--- config.mk ---
export PLATFORM = ihp-sg13g2
export DESIGN_NAME = somador_acumulador_pipe
export DESIGN_NICKNAME = d
export VERILOG_FILES = /design/src/rtl/somador_acumulador_pipe.sv
export SDC_FILE = /design/constraint.sdc
export NUM_CORES = 1
export LEC_CHECK = 0
export ABC_CLOCK_PERIOD_IN_PS = 1300
export BUFFER_PORTS_ARGS = -buffer_cell sg13g2_buf_4
export CAP_MARGIN = 40
export CORE_MARGIN = 20
export CORE_UTILIZATION = 40
export DETAILED_ROUTE_END_ITERATION = 10
export HOLD_SLACK_MARGIN = 0.1
export PLACE_DENSITY = 0.73
export SLEW_MARGIN = 20
export SYNTH_ARGS = -nofsm -noshare
export SYNTH_HDL_FRONTEND = slang
export SYNTH_SLANG_ARGS = --single-unit
--- constraint.sdc ---
create_clock -name clk -period 1.3 [get_ports clk]
set_input_delay 0.26 -clock clk [delete_from_list [all_inputs] [get_ports clk]]
set_output_delay 0.26 -clock clk [all_outputs]
set_load 0.01 [all_outputs]
--- src/rtl/somador_acumulador_pipe.sv ---
// Selectable-operand add / subtract / accumulate datapath with valid, carry and result count.
// Latency: 2 advancing edges from input capture to saida; ACUM chains back-to-back with no bubble.
// Backpressure: enable=0 freezes every register (out_valid holds); there is no ready/stall output.
//
// Ports:
//   clk, rst           rising-edge clock, asynchronous active-low reset
//   enable             1: pipeline advances, 0: all state holds and inputs are ignored
//   in_valid, op, sel  stage-1 qualifier, operation (00 SOMA, 01 SUB, 10 ACUM, 11 CLR), operand select
//   entradaA           first operand for SOMA/SUB
//   entradas           operand bank, word k = entradas[k*WIDTH +: WIDTH]
//   saida, carry       registered result / accumulator and its carry (borrow for SUB)
//   out_valid          saida was updated on the last advancing edge
//   n_ops              number of results produced, wraps at 2**CNT_W
module somador_acumulador_pipe #(
    parameter int WIDTH = 4,
    parameter int N_IN  = 4,
    parameter int SAT   = 0,
    parameter int CNT_W = 8,
    localparam int SEL_W = $clog2(N_IN)
) (
    input  logic                    clk,
    input  logic                    rst,
    input  logic                    enable,
    input  logic                    in_valid,
    input  logic [1:0]              op,
    input  logic [SEL_W-1:0]        sel,
    input  logic [WIDTH-1:0]        entradaA,
    input  logic [N_IN*WIDTH-1:0]   entradas,
    output logic [WIDTH-1:0]        saida,
    output logic                    out_valid,
    output logic                    carry,
    output logic [CNT_W-1:0]        n_ops
);

    typedef enum logic [1:0] {
        OP_SOMA = 2'b00,
        OP_SUB  = 2'b01,
        OP_ACUM = 2'b10,
        OP_CLR  = 2'b11
    } op_e;

    // Stage-1 capture register.
    typedef struct packed {
        logic             vld;
        op_e              op;
        logic [WIDTH-1:0] a;
        logic [WIDTH-1:0] m;
    } s1_t;

    s1_t              s1_q;
    s1_t              s1_d;
    logic [WIDTH-1:0] m_sel;

    // Operand mux. A select value with no matching word (possible when N_IN
    // is not a power of two) yields zero.
    always_comb begin
        m_sel = '0;
        for (int k = 0; k < N_IN; k++) begin
            if (sel == SEL_W'(k)) begin
                m_sel = entradas[k*WIDTH +: WIDTH];
            end
        end
    end

    always_comb begin
        s1_d.vld = in_valid;
        s1_d.op  = op_e'(op);
        s1_d.a   = entradaA;
        s1_d.m   = m_sel;
    end

    // Stage-2 arithmetic, one bit wider than the data so the top bit is the
    // carry (or the borrow, for SUB). ACUM uses the live saida so consecutive
    // accumulates see each other's result.
    logic [WIDTH:0]   r_ext;
    logic [WIDTH-1:0] saida_nxt;
    logic             carry_nxt;
    logic             is_sub;

    always_comb begin
        r_ext  = '0;
        is_sub = 1'b0;
        case (s1_q.op)
            OP_SOMA: r_ext = {1'b0, s1_q.a} + {1'b0, s1_q.m};
            OP_SUB: begin
                r_ext  = {1'b0, s1_q.a} - {1'b0, s1_q.m};
                is_sub = 1'b1;
            end
            OP_ACUM: r_ext = {1'b0, saida} + {1'b0, s1_q.m};
            default: r_ext = '0;
        endcase
    end

    always_comb begin
        carry_nxt = r_ext[WIDTH];
        saida_nxt = r_ext[WIDTH-1:0];
        // Saturating mode clamps an overflow to all-ones and an underflow to 0.
        if (SAT != 0 && carry_nxt) begin
            saida_nxt = is_sub ? '0 : '1;
        end
    end

    always_ff @(posedge clk or negedge rst) begin
        if (!rst) begin
            s1_q      <= '0;
            saida     <= '0;
            carry     <= 1'b0;
            out_valid <= 1'b0;
            n_ops     <= '0;
        end else if (enable) begin
            s1_q      <= s1_d;
            out_valid <= s1_q.vld;
            if (s1_q.vld) begin
                saida <= saida_nxt;
                carry <= carry_nxt;
                n_ops <= n_ops + CNT_W'(1);
            end
        end
    end

endmodule

--- ihp-sg13g2_excerpts/config.mk ---
# Excerpt of ihp-sg13g2/config.mk
# The design's config.mk overrides what is set with ?=.
export DONT_USE_CELLS += \
sg13g2_lgcp_1 \
sg13g2_sighold \
sg13g2_slgcp_1 \
sg13g2_dfrbp_2
export IO_PLACER_V ?= Metal2
export IO_PLACER_H ?= Metal3
export CORE_MARGIN ?= 17.5
export PLACE_DENSITY ?= 0.65
export MIN_ROUTING_LAYER    ?= Metal2
export MAX_ROUTING_LAYER    ?= Metal5
--- ihp-sg13g2_excerpts/tech.lef ---
# Excerpt of ihp-sg13g2/lef/sg13g2_tech.lef
LAYER Metal1
  TYPE ROUTING ;
  DIRECTION HORIZONTAL ;
  PITCH 0.42 ;
  WIDTH 0.16 ;
END Metal1
LAYER Metal2
  TYPE ROUTING ;
  DIRECTION VERTICAL ;
  PITCH 0.48 ;
  WIDTH 0.20 ;
END Metal2
LAYER Metal3
  TYPE ROUTING ;
  DIRECTION HORIZONTAL ;
  PITCH 0.42 ;
  WIDTH 0.20 ;
END Metal3
LAYER Metal4
  TYPE ROUTING ;
  DIRECTION VERTICAL ;
  PITCH 0.48 ;
  WIDTH 0.20 ;
END Metal4
LAYER Metal5
  TYPE ROUTING ;
  DIRECTION HORIZONTAL ;
  PITCH 0.42 ;
  WIDTH 0.20 ;
END Metal5
# Excerpt of ihp-sg13g2/lef/sg13g2_stdcell.lef
SITE CoreSite
  CLASS CORE ;
  SIZE 0.48 BY 3.78 ;
END CoreSite
--- ihp-sg13g2_excerpts/setRC.tcl ---
# Excerpt of ihp-sg13g2/setRC.tcl
# kohm/um and pF/um, for estimates until the routed wires are extracted.
set_layer_rc -layer Metal2 -resistance 2.53519E-03 -capacitance 1.69121E-04
set_layer_rc -layer Metal3 -resistance 1.54329E-03 -capacitance 1.82832E-04
set_layer_rc -layer Metal4 -resistance 6.31424E-04 -capacitance 1.66454E-04
set_layer_rc -layer Metal5 -resistance 6.84051E-04 -capacitance 8.57431E-05
set_wire_rc -signal -resistance 2.07259E-03 -capacitance 1.73072E-04
set_wire_rc -clock -resistance 2.48603E-03 -capacitance 1.44812E-04
--- ihp-sg13g2_excerpts/cells.lib ---
/* Parts of the Liberty data used for synthesis and timing (excerpt, values as in the source). It
   holds, for a selection of cell families, the type with the most instances after synthesis of run
   1. Some cells of the worst setup path after layout of run 1 are included. Delay tables are given
   for some arcs of that path, cut to the rows and columns near its slews and loads. Where several
   tables fit an arc's edges, the slowest sets its delay; tables that set no delay on this path are
   left out. The other tables are samples, cut to their first index points. Other cells, attributes
   and tables are omitted. */
/* ihp-sg13g2/lib/sg13g2_stdcell_typ_1p20V_25C.lib */
library (sg13g2_stdcell_typ_1p20V_25C) {
  delay_model : table_lookup;
  capacitive_load_unit (1,pf);
  leakage_power_unit : "1pW";
  time_unit : "1ns";
  voltage_unit : "1V";
  nom_temperature : 25;
  nom_voltage : 1.2;
  operating_conditions (sg13g2_stdcell_typ_1p20V_25C) {
    process : 1;
    temperature : 25;
    voltage : 1.2;
  }
  power_lut_template (POWER_7x7ds1) {
    variable_1 : input_transition_time;
    variable_2 : total_output_net_capacitance;
  }
  lu_table_template (TIMING_DELAY_7x7ds1) {
    variable_1 : input_net_transition;
    variable_2 : total_output_net_capacitance;
  }
  power_lut_template (passive_POWER_7x1ds1) {
    variable_1 : input_transition_time;
  }
  cell (sg13g2_dfrbpq_1) {
    area : 48.9888;
    cell_leakage_power : 510.516;
    pin (Q) {
      direction : "output";
      function : "IQ";
    }
    pin (CLK) {
      direction : "input";
      capacitance : 0.00276968;
      rise_capacitance : 0.00296935;
      fall_capacitance : 0.00253673;
      internal_power () {
        rise_power (passive_POWER_7x1ds1) {
          index_1 ("0.0186, 0.0966");
          values ( \
            "0.0110468, 0.0106605" \
          );
        }
      }
    }
    pin (D) {
      direction : "input";
      capacitance : 0.00141962;
      rise_capacitance : 0.00140953;
      fall_capacitance : 0.00142972;
    }
    pin (RESET_B) {
      direction : "input";
      capacitance : 0.00508666;
      rise_capacitance : 0.00509659;
      fall_capacitance : 0.00507838;
    }
    ff (IQ,IQN) {
      clear : "RESET_B'";
      clocked_on : "CLK";
      next_state : "D";
    }
  }
  cell (sg13g2_dfrbpq_2) {
    area : 50.8032;
    pin (Q) {
      direction : "output";
      function : "IQ";
      timing () {
        related_pin : "CLK";
        timing_sense : non_unate;
        timing_type : rising_edge;
        cell_fall (TIMING_DELAY_7x7ds1) {
          index_1 ("0.0186, 0.0966");
          index_2 ("0.001, 0.0468");
          values ( \
            "0.166796, 0.229169", \
            "0.204373, 0.266674" \
          );
        }
      }
    }
    pin (CLK) {
      direction : "input";
      capacitance : 0.00277906;
      rise_capacitance : 0.00297907;
      fall_capacitance : 0.00254571;
    }
    pin (D) {
      direction : "input";
      capacitance : 0.00142328;
      rise_capacitance : 0.00141333;
      fall_capacitance : 0.00143324;
    }
    pin (RESET_B) {
      direction : "input";
      capacitance : 0.00513072;
      rise_capacitance : 0.00514108;
      fall_capacitance : 0.00512209;
    }
    ff (IQ,IQN) {
      clear : "RESET_B'";
      clocked_on : "CLK";
      next_state : "D";
    }
  }
  cell (sg13g2_mux2_1) {
    area : 18.144;
    cell_leakage_power : 246.339;
    pin (X) {
      direction : "output";
      function : "(!S*A0)+(S*A1)";
    }
    pin (A0) {
      direction : "input";
      capacitance : 0.00278055;
      rise_capacitance : 0.00282301;
      fall_capacitance : 0.00273808;
    }
    pin (A1) {
      direction : "input";
      capacitance : 0.00288461;
      rise_capacitance : 0.0029269;
      fall_capacitance : 0.00284232;
    }
    pin (S) {
      direction : "input";
      capacitance : 0.00505031;
      rise_capacitance : 0.00509659;
      fall_capacitance : 0.00500403;
    }
  }
  cell (sg13g2_mux2_2) {
    area : 19.9584;
    pin (X) {
      direction : "output";
      function : "(!S*A0)+(S*A1)";
      timing () {
        related_pin : "S";
        timing_sense : positive_unate;
        timing_type : combinational;
        when : "(!A0 * A1)";
        cell_fall (TIMING_DELAY_7x7ds1) {
          index_1 ("0.0966, 0.174, 0.3294");
          index_2 ("0.001, 0.0468");
          values ( \
            "0.16078, 0.239513", \
            "0.184982, 0.264767", \
            "0.22366, 0.306787" \
          );
        }
      }
    }
    pin (A0) {
      direction : "input";
      capacitance : 0.00277208;
      rise_capacitance : 0.00281155;
      fall_capacitance : 0.0027326;
    }
    pin (A1) {
      direction : "input";
      capacitance : 0.00287527;
      rise_capacitance : 0.00291488;
      fall_capacitance : 0.00283566;
    }
    pin (S) {
      direction : "input";
      capacitance : 0.00504218;
      rise_capacitance : 0.0050886;
      fall_capacitance : 0.00499575;
    }
  }
  cell (sg13g2_nand2_1) {
    area : 7.2576;
    cell_leakage_power : 81.2456;
    pin (Y) {
      direction : "output";
      function : "!(A*B)";
    }
    pin (A) {
      direction : "input";
      capacitance : 0.00288593;
      rise_capacitance : 0.00292764;
      fall_capacitance : 0.00284422;
    }
    pin (B) {
      direction : "input";
      capacitance : 0.00297812;
      rise_capacitance : 0.00309603;
      fall_capacitance : 0.0028602;
    }
  }
  cell (sg13g2_nand2b_2) {
    area : 14.5152;
    pin (Y) {
      direction : "output";
      function : "!(!A_N*B)";
      timing () {
        related_pin : "A_N";
        timing_sense : positive_unate;
        timing_type : combinational;
        cell_fall (TIMING_DELAY_7x7ds1) {
          index_1 ("0.0186, 0.0966");
          index_2 ("0.001, 0.0468");
          values ( \
            "0.0842136, 0.188233", \
            "0.122387, 0.226631" \
          );
        }
      }
    }
    pin (A_N) {
      direction : "input";
      capacitance : 0.00219968;
      rise_capacitance : 0.00223209;
      fall_capacitance : 0.00216728;
    }
    pin (B) {
      direction : "input";
      capacitance : 0.00561566;
      rise_capacitance : 0.00570838;
      fall_capacitance : 0.00552294;
    }
  }
  cell (sg13g2_o21ai_1) {
    area : 9.072;
    cell_leakage_power : 126.64;
    pin (Y) {
      direction : "output";
      function : "!((A1+A2)*B1)";
      timing () {
        related_pin : "A1";
        timing_sense : negative_unate;
        timing_type : combinational;
        cell_rise (TIMING_DELAY_7x7ds1) {
          index_1 ("0.0186, 0.0966, 0.174");
          index_2 ("0.001, 0.0234, 0.039");
          values ( \
            "0.0668415, 0.223627, 0.330984", \
            "0.0953483, 0.256032, 0.363672", \
            "0.113884, 0.283765, 0.391799" \
          );
        }
      }
    }
    pin (A1) {
      direction : "input";
      capacitance : 0.00337155;
      rise_capacitance : 0.00346418;
      fall_capacitance : 0.00327892;
    }
    pin (A2) {
      direction : "input";
      capacitance : 0.0033406;
      rise_capacitance : 0.00352754;
      fall_capacitance : 0.00315366;
    }
    pin (B1) {
      direction : "input";
      capacitance : 0.00320963;
      rise_capacitance : 0.00329962;
      fall_capacitance : 0.00311964;
    }
  }
  cell (sg13g2_xnor2_1) {
    area : 14.5152;
    cell_leakage_power : 194.767;
    pin (Y) {
      direction : "output";
      function : "!(A^B)";
      internal_power () {
        related_pin : "B";
        rise_power (POWER_7x7ds1) {
          index_1 ("0.0186, 0.0966, 0.174");
          index_2 ("0.001, 0.0234");
          values ( \
            "0.00795466, 0.0079216", \
            "0.00761747, 0.00777512", \
            "0.00762305, 0.00778906" \
          );
        }
      }
    }
    pin (A) {
      direction : "input";
      capacitance : 0.00562179;
      rise_capacitance : 0.00565498;
      fall_capacitance : 0.0055886;
    }
    pin (B) {
      direction : "input";
      capacitance : 0.00508831;
      rise_capacitance : 0.00510961;
      fall_capacitance : 0.00506701;
    }
  }
}
## Use of the excerpt's cells after synthesis of run 1

Cells by type:

| cell | number | total area (sq um) |
|---|---|---|
| dfrbpq_1 | 25 | 1224.7 |
| o21ai_1 | 19 | 172.4 |
| nand2_1 | 17 | 123.4 |
| xnor2_1 | 14 | 203.2 |
| mux2_1 | 9 | 163.3 |
| mux2_2 | 5 | 99.8 |
| nand2b_2 | 1 | 14.5 |
| other types (21) | 59 | 685.8 |
| total | 149 | 2687.1 |

## Cell delays on the worst setup path of the routed design of run 1

With extracted wires. A load is pins plus wire; the timer also models wire resistance, so a delay can differ from the table's value at that load.

- Path type: register to register
- Clock arrival at the launching flip-flop: 0.1982 ns

Arcs:

| cell | arc | transitions | wire delay to the input (ns) | input slew (ns) | load (pF) | cell delay (ns) | output arrival (ns) |
|---|---|---|---|---|---|---|---|
| dfrbpq_2 | CLK->Q | rise->fall | 0.0000 | 0.0485 | 0.0243 | 0.2127 | 0.4109 |
| nand2b_2 | A_N->Y | fall->fall | 0.0000 | 0.0497 | 0.0365 | 0.1800 | 0.5910 |
| mux2_2 | S->X | fall->fall | 0.0003 | 0.1233 | 0.0084 | 0.1819 | 0.7731 |
| a21oi_1 | A2->Y | fall->rise | 0.0000 | 0.0438 | 0.0205 | 0.1800 | 0.9531 |
| nor2_1 | A->Y | rise->fall | 0.0002 | 0.1970 | 0.0114 | 0.1145 | 1.0679 |
| o21ai_1 | A1->Y | fall->rise | 0.0000 | 0.0773 | 0.0035 | 0.1062 | 1.1741 |
| nand4_1 | B->Y | rise->fall | 0.0000 | 0.0760 | 0.0023 | 0.1012 | 1.2753 |

- Arrival time: 1.2753 ns
- Data required time: 1.3700 ns
- Path slack: 0.0946 ns

==> results.toml, run 1 <==
[outcome]
status = "completed"

[floorplanning]
n_tap_cell = 0
die_h_um = 122
die_area_um2 = 14900
initial_core_util_pct = 43.6
num_rows = 20
io_pins = 42
fp.coreArea_um2 = 6170
die_x_um = 122

[yosys]
synth_warnings = 1
synth_compound_area_share_pct = 9.45
synth_cells = 149
synthSimpleGateAreaFrac_pct = 15.0
synth_area_leaders = "dfrbpq_1, xnor2_1, o21ai_1, mux2_1, mux4_1"
yosys-top-cells-count = "dfrbpq_1, o21ai_1, nand2_1, xnor2_1, mux2_1"
yosysMostFrequentCell = "dfrbpq_1"
synth_top_cell_by_area = "dfrbpq_1"
synth.area.mux_share_pct = 15.5
yosysTopAreaCellShare_pct = 45.6
synth_seq_cells = 25
yosys_most_used_dff = "dfrbpq_1"
synth_area_um2 = 2690
ys_seq_area_share_pct = 45.6
avgSynthCellArea_um2 = 18.0
syn-num-nets = 177
synth_comb_area_leader = "multiplexers"
synthXorXnorAreaFrac_pct = 9.72
synth_cell_types = 28

[critical_path]
arrival_ns = 1.28
crit_fanout = 7
cp-end-kind = "flip-flop"
r2r_setup_slack_ns = 0.09
worstSetupStartpointType = "flip-flop"
path_class = "flip-flop to flip-flop"
required_ns = 1.37

[global_route]
grtUsagemetal3_pct = 8.68
antenna_found_initial = 0
grt_use_metal2_pct = 12.0
grt_pass1_vias = 1262
track_usage_pct = 5.09
grt_pass1_wl_mm = 8.03
grt_overflow_total = 0
metal4_usage_pct = 0
grt_start_max_net_pins = 9
grt-busiest-layer = "Metal2"

[sta]
timing_hold_violations_final = 0
rsz0062_at_grt = "false"
fin_skew_ns = 0.00382
fmax_mhz = 830
fin_crit_ns = 1.21
drv_slew = 0
tns_ns = 0
period_share_pct = 92.7
relSlewSlack_pct = 91.1
setup_viol = 0
drv_fanout = 0
worst_slew_pin_slew_ns = 0.224

[power]
powerDensity_nw_per_um2 = 690
vdd_drop_max_mv = 7.49
internal_power_mw = 1.79
comb_power_share_pct = 27.1
p_leak_nw = 199
power.total_mw = 2.35
p_sw_share_pct = 23.7
p_clk_share_pct = 13.6
p_seq_share_pct = 59.3
p_switching_mw = 0.555

[route]
vias = 1200
wl_per_cell_um = 24.4
drt_wl_total_mm = 5.06
drt_iter0_drc = 50
avgViaCountPerCell = 5.80
dr.pass1.iters = 4
drc_errors = 0
final_antenna_net_count = 0

[cts]
ctsLongestPathBuffers = 2
htree_levels = 2
cts_root_buffer = "buf_4"
numCtsBuffers = 5
numClockSinks = 25
cts_hold_buf = 0
clk-insertion-delay-late_ns = 0.20
path_clk_slew_ns = 0.05
cts_tree = "done"

[worst_hold_path]
holdCritPathClass = "primary input to flip-flop"

[placement]
place.port_buffers = 41
hpwl_mm = 4.20
placed_cells = 196
gp_congestion = 0.590

[finish]
area_growth_pct = 26.4
antenna_cells = 0
multi_input_area_um2 = 1330
nNetsFinal = 234
num-fill-cells = 334
seqCellArea_um2 = 1230
final_cells = 207
drive_above_1_share_pct = 26.6

[flow_run]
cap_violations = 0
==> through the flow <==
step | instance area, um2 | hold WS (ns) | util, % | worst slack, ns
CTS | 3370 | 0.219 | 54.7 | 0.0560
finish | 3400 | 0.228 | 55.1 | 0.0946
global placement | 3280 | 0.274 | 53.2 | 0.122
floorplan | 2690 | 0.285 | - | 0.111
detailed placement | 3280 | 0.275 | 53.2 | 0.0732
global route | 3400 | 0.220 | 55.1 | 0.0151
==> sequential cells by signal, indices dropped and copies added, names as in the netlist <==
| register | count |
|---|---|
| s1_q | 11 |
| n_ops | 8 |
| carry | 1 |
| out_valid | 1 |
| saida | 4 |
==> worst paths after layout <==
kind,cells after the start,to,from
hold reg to reg,1,n_ops[7],n_ops[7]
setup reg to reg,6,saida[3],s1_q[8]
max in group asynchronous,2,s1_q[10],rst
hold / removal,3,s1_q[8],op[0]
setup / recovery,6,saida[3],s1_q[8]
min in group asynchronous,1,out_valid,rst
==> cell usage in the layout (no fill, tap or decap), drive strengths merged <==
| master | n |
|---|---|
| a21oi | 5 |
| a221oi | 1 |
| a22oi | 2 |
| and2 | 7 |
| buf | 61 |
| dfrbpq | 25 |
| inv | 11 |
| mux2 | 14 |
| mux4 | 4 |
| nand2 | 17 |
| nand2b | 3 |
| nand3 | 3 |
| nand4 | 2 |
| nor2 | 8 |
| nor2b | 3 |
| nor3 | 1 |
| o21ai | 19 |
| or2 | 1 |
| or3 | 2 |
| xnor2 | 14 |
| xor2 | 4 |
==> cell families (layout without fill, tap and decap cells) <==
group,Yosys count,count (layout)
DFF,25,25
buffers and inverters,14,72
muxes,18,18
xor gates and xnor gates,18,18
and+or+nand+nor,47,47
AOI/OAI and AO/OA,27,27
==> worst max-delay path: stages, from the launching register on <==
cell,delay [ns]
dfrbpq_2,0.21
nand2b_2,0.18
mux2_2,0.18
a21oi_1,0.18
nor2_1,0.11
o21ai_1,0.11
nand4_1,0.10
==> per-layer routing <==
layer   wire length (um)  up-vias
Metal4               133        0
Metal3              2470       27
Metal5                 0        -
Metal1                 -      650
Metal2              2460      523
==> what timing repair did <==
action                     4_1_cts  5_1_grt
setup endpoints to repair        0        3
gates resized for setup          0        1
setup buffers                    0        3
==> power by group through the flow <==
stage	Combinational [mW]	Sequential (mW)	Clock, mW
3_3_place_gp	0.620	1.40	0
5_1_grt	0.697	1.41	0.368
2_1_floorplan	0.336	1.40	0
3_5_place_dp	0.638	1.40	0
6_report	0.636	1.39	0.319
4_1_cts	0.641	1.39	0.332
==> cell type report <==
type,count,share of cell area (%)
inverters,8,1.28
multi-input cells,110,39.3
repair buffers,56,20.7
clock buffers,5,2.14
clock inverters,3,0.481
flip-flops and latches,25,36.1
No activity file was read; power rests on OpenSTA's default activity.
==> inputs of run 2 (changes only) <==
Settings changed: CELL_PAD_IN_SITES_DETAIL_PLACEMENT from default to 0, CELL_PAD_IN_SITES_GLOBAL_PLACEMENT from default to 1, PLACE_DENSITY 0.73 to 0.87.
==> run 2 against run 1 <==
Compared with the run above:
- combinational power shrank 0.9%
- design area stayed put
- register-to-register slack barely moved
- count of clock-buffer cells in the layout unchanged
- clock power about the same
- sequential share of layout area unchanged
- clock skew fell by 0.0015 ns
- via count shrank 3.9%
- non-clock buffer count fell by 1
- critical path depth rose by 1
- final cell count shrank 0.48%
- first-iteration DRC count is the same
- critical path type unchanged
- largest cell class unchanged
- highest routed layer unchanged
==> results.toml, run 2 (synthesized netlist as in run 1, its figures left out) <==
[sta]
fin_skew_ns = 0.00233
setup_viol = 0
fmax_mhz = 828
period_share_pct = 93.0
drv_fanout = 0
worst_slew_pin_slew_ns = 0.234
fin_crit_ns = 1.21
relSlewSlack_pct = 90.7
timing_hold_violations_final = 0
drv_slew = 0
rsz0062_at_grt = "false"
tns_ns = 0

[placement]
placed_cells = 196
place.port_buffers = 41
gp_congestion = 0.581
hpwl_mm = 4.32

[critical_path]
r2r_cells = 7
cp-end-kind = "flip-flop"
worstSetupStartpointType = "flip-flop"
path_class = "flip-flop to flip-flop"
crit_fanout = 7
arrival_ns = 1.28
r2r_setup_slack_ns = 0.09
required_ns = 1.37

[finish]
largest_register = "s1_q"
reg_top3 = "s1_q (11), n_ops (8), saida (4)"
num-fill-cells = 346
final_common_cell = "buf_4"
final_cells = 206
multi_input_area_um2 = 1340
nNetsFinal = 233
seqCellArea_um2 = 1230
largest_register_ffs = 11
area_growth_pct = 26.4
layout_common_cells = "buf_4, dfrbpq_1, o21ai_1"
drive_above_1_share_pct = 27.7
antenna_cells = 0

[global_route]
grt_use_metal2_pct = 12.3
track_usage_pct = 4.97
antenna_found_initial = 0
grt_overflow_total = 0
metal4_usage_pct = 0
grt-busiest-layer = "Metal2"
grt_start_max_net_pins = 9
grt_pass1_wl_mm = 7.93
grt_pass1_vias = 1214
grtUsagemetal3_pct = 8.09

[cts]
cts_root_buffer = "buf_4"
numCtsBuffers = 5
numClockSinks = 25
path_clk_slew_ns = 0.05
cts_tree = "done"
htree_levels = 2
ctsLongestPathBuffers = 2
cts_hold_buf = 0
clk-insertion-delay-late_ns = 0.19

[power]
p_leak_nw = 196
powerDensity_nw_per_um2 = 688
vdd_drop_max_mv = 3.33

[route]
drc_errors = 0
final_antenna_net_count = 0
drt_wl_total_mm = 5.12
dr.pass1.iters = 4
wl_per_cell_um = 24.9
drt_iter0_drc = 50
avgViaCountPerCell = 5.60
vias = 1153

[floorplanning]
fp.coreArea_um2 = 6170
n_tap_cell = 0
initial_core_util_pct = 43.6
num_rows = 20
die_x_um = 122
io_pins = 42
die_area_um2 = 14900
die_h_um = 122

[flow_run]
cap_violations = 0

[worst_hold_path]
holdCritPathClass = "primary input to flip-flop"
min_delay_path_depth = 3

[outcome]
status = "completed"
run 2: worst paths after layout:
kind,startpoint,end
worst max-delay path,s1_q[8],saida[3]
worst max register to register,s1_q[8],saida[3]
worst min register to register,n_ops[7],n_ops[7]
max in group asynchronous,rst,n_ops[6]
worst min-delay path,entradaA[3],s1_q[7]
min in group asynchronous,rst,s1_q[7]
run 2: metrics by stage:
stage	util, %	instance area, um2	power (mW)	worst slack [ns]	hold WS, ns
after floorplan	-	2690	1.73	0.111	0.285
after global placement	53.3	3290	2.02	0.101	0.273
after detailed placement	53.3	3290	2.04	0.0667	0.279
after CTS	54.7	3370	2.36	0.0505	0.227
after global routing	55.1	3400	2.46	0.00136	0.224
final	55.1	3400	2.34	0.0916	0.231
run 2: repair_timing:
item,CTS,global route
setup endpoints to repair,0,3
resized for setup,0,2
endpoints found under the hold margin,0,0
setup buffers,0,2
run 2: metal layers:
metal	share of wire, %	routed length [um]	up-vias
Metal1	-	-	647
Metal2	52	2670	488
Metal3	46	2370	18
Metal4	1.5	76	0
Metal5	0	0	-
run 2: layout make-up:
type                       instances  area share, %
clock inverter                     3          0.481
clock buffer                       5           2.14
multi-input combinational        110           39.4
sequential                        25           36.1
timing repair buffer              55           20.6
inverter                           8           1.28
run 2: where the power goes:
group	internal [mW]	switching, mW
clock network	0.149	0.168
registers	1.27	0.121
logic	0.373	0.257
total	1.79	0.546
run 2: critical path, stage by stage, from the launching register on:
cell and delay [ns]:
dfrbpq_2 0.21, nand2b_2 0.18, mux2_2 0.20, nor2_2 0.08, a221oi_1 0.10, buf_1 0.11
o21ai_1 0.09, nand4_1 0.10
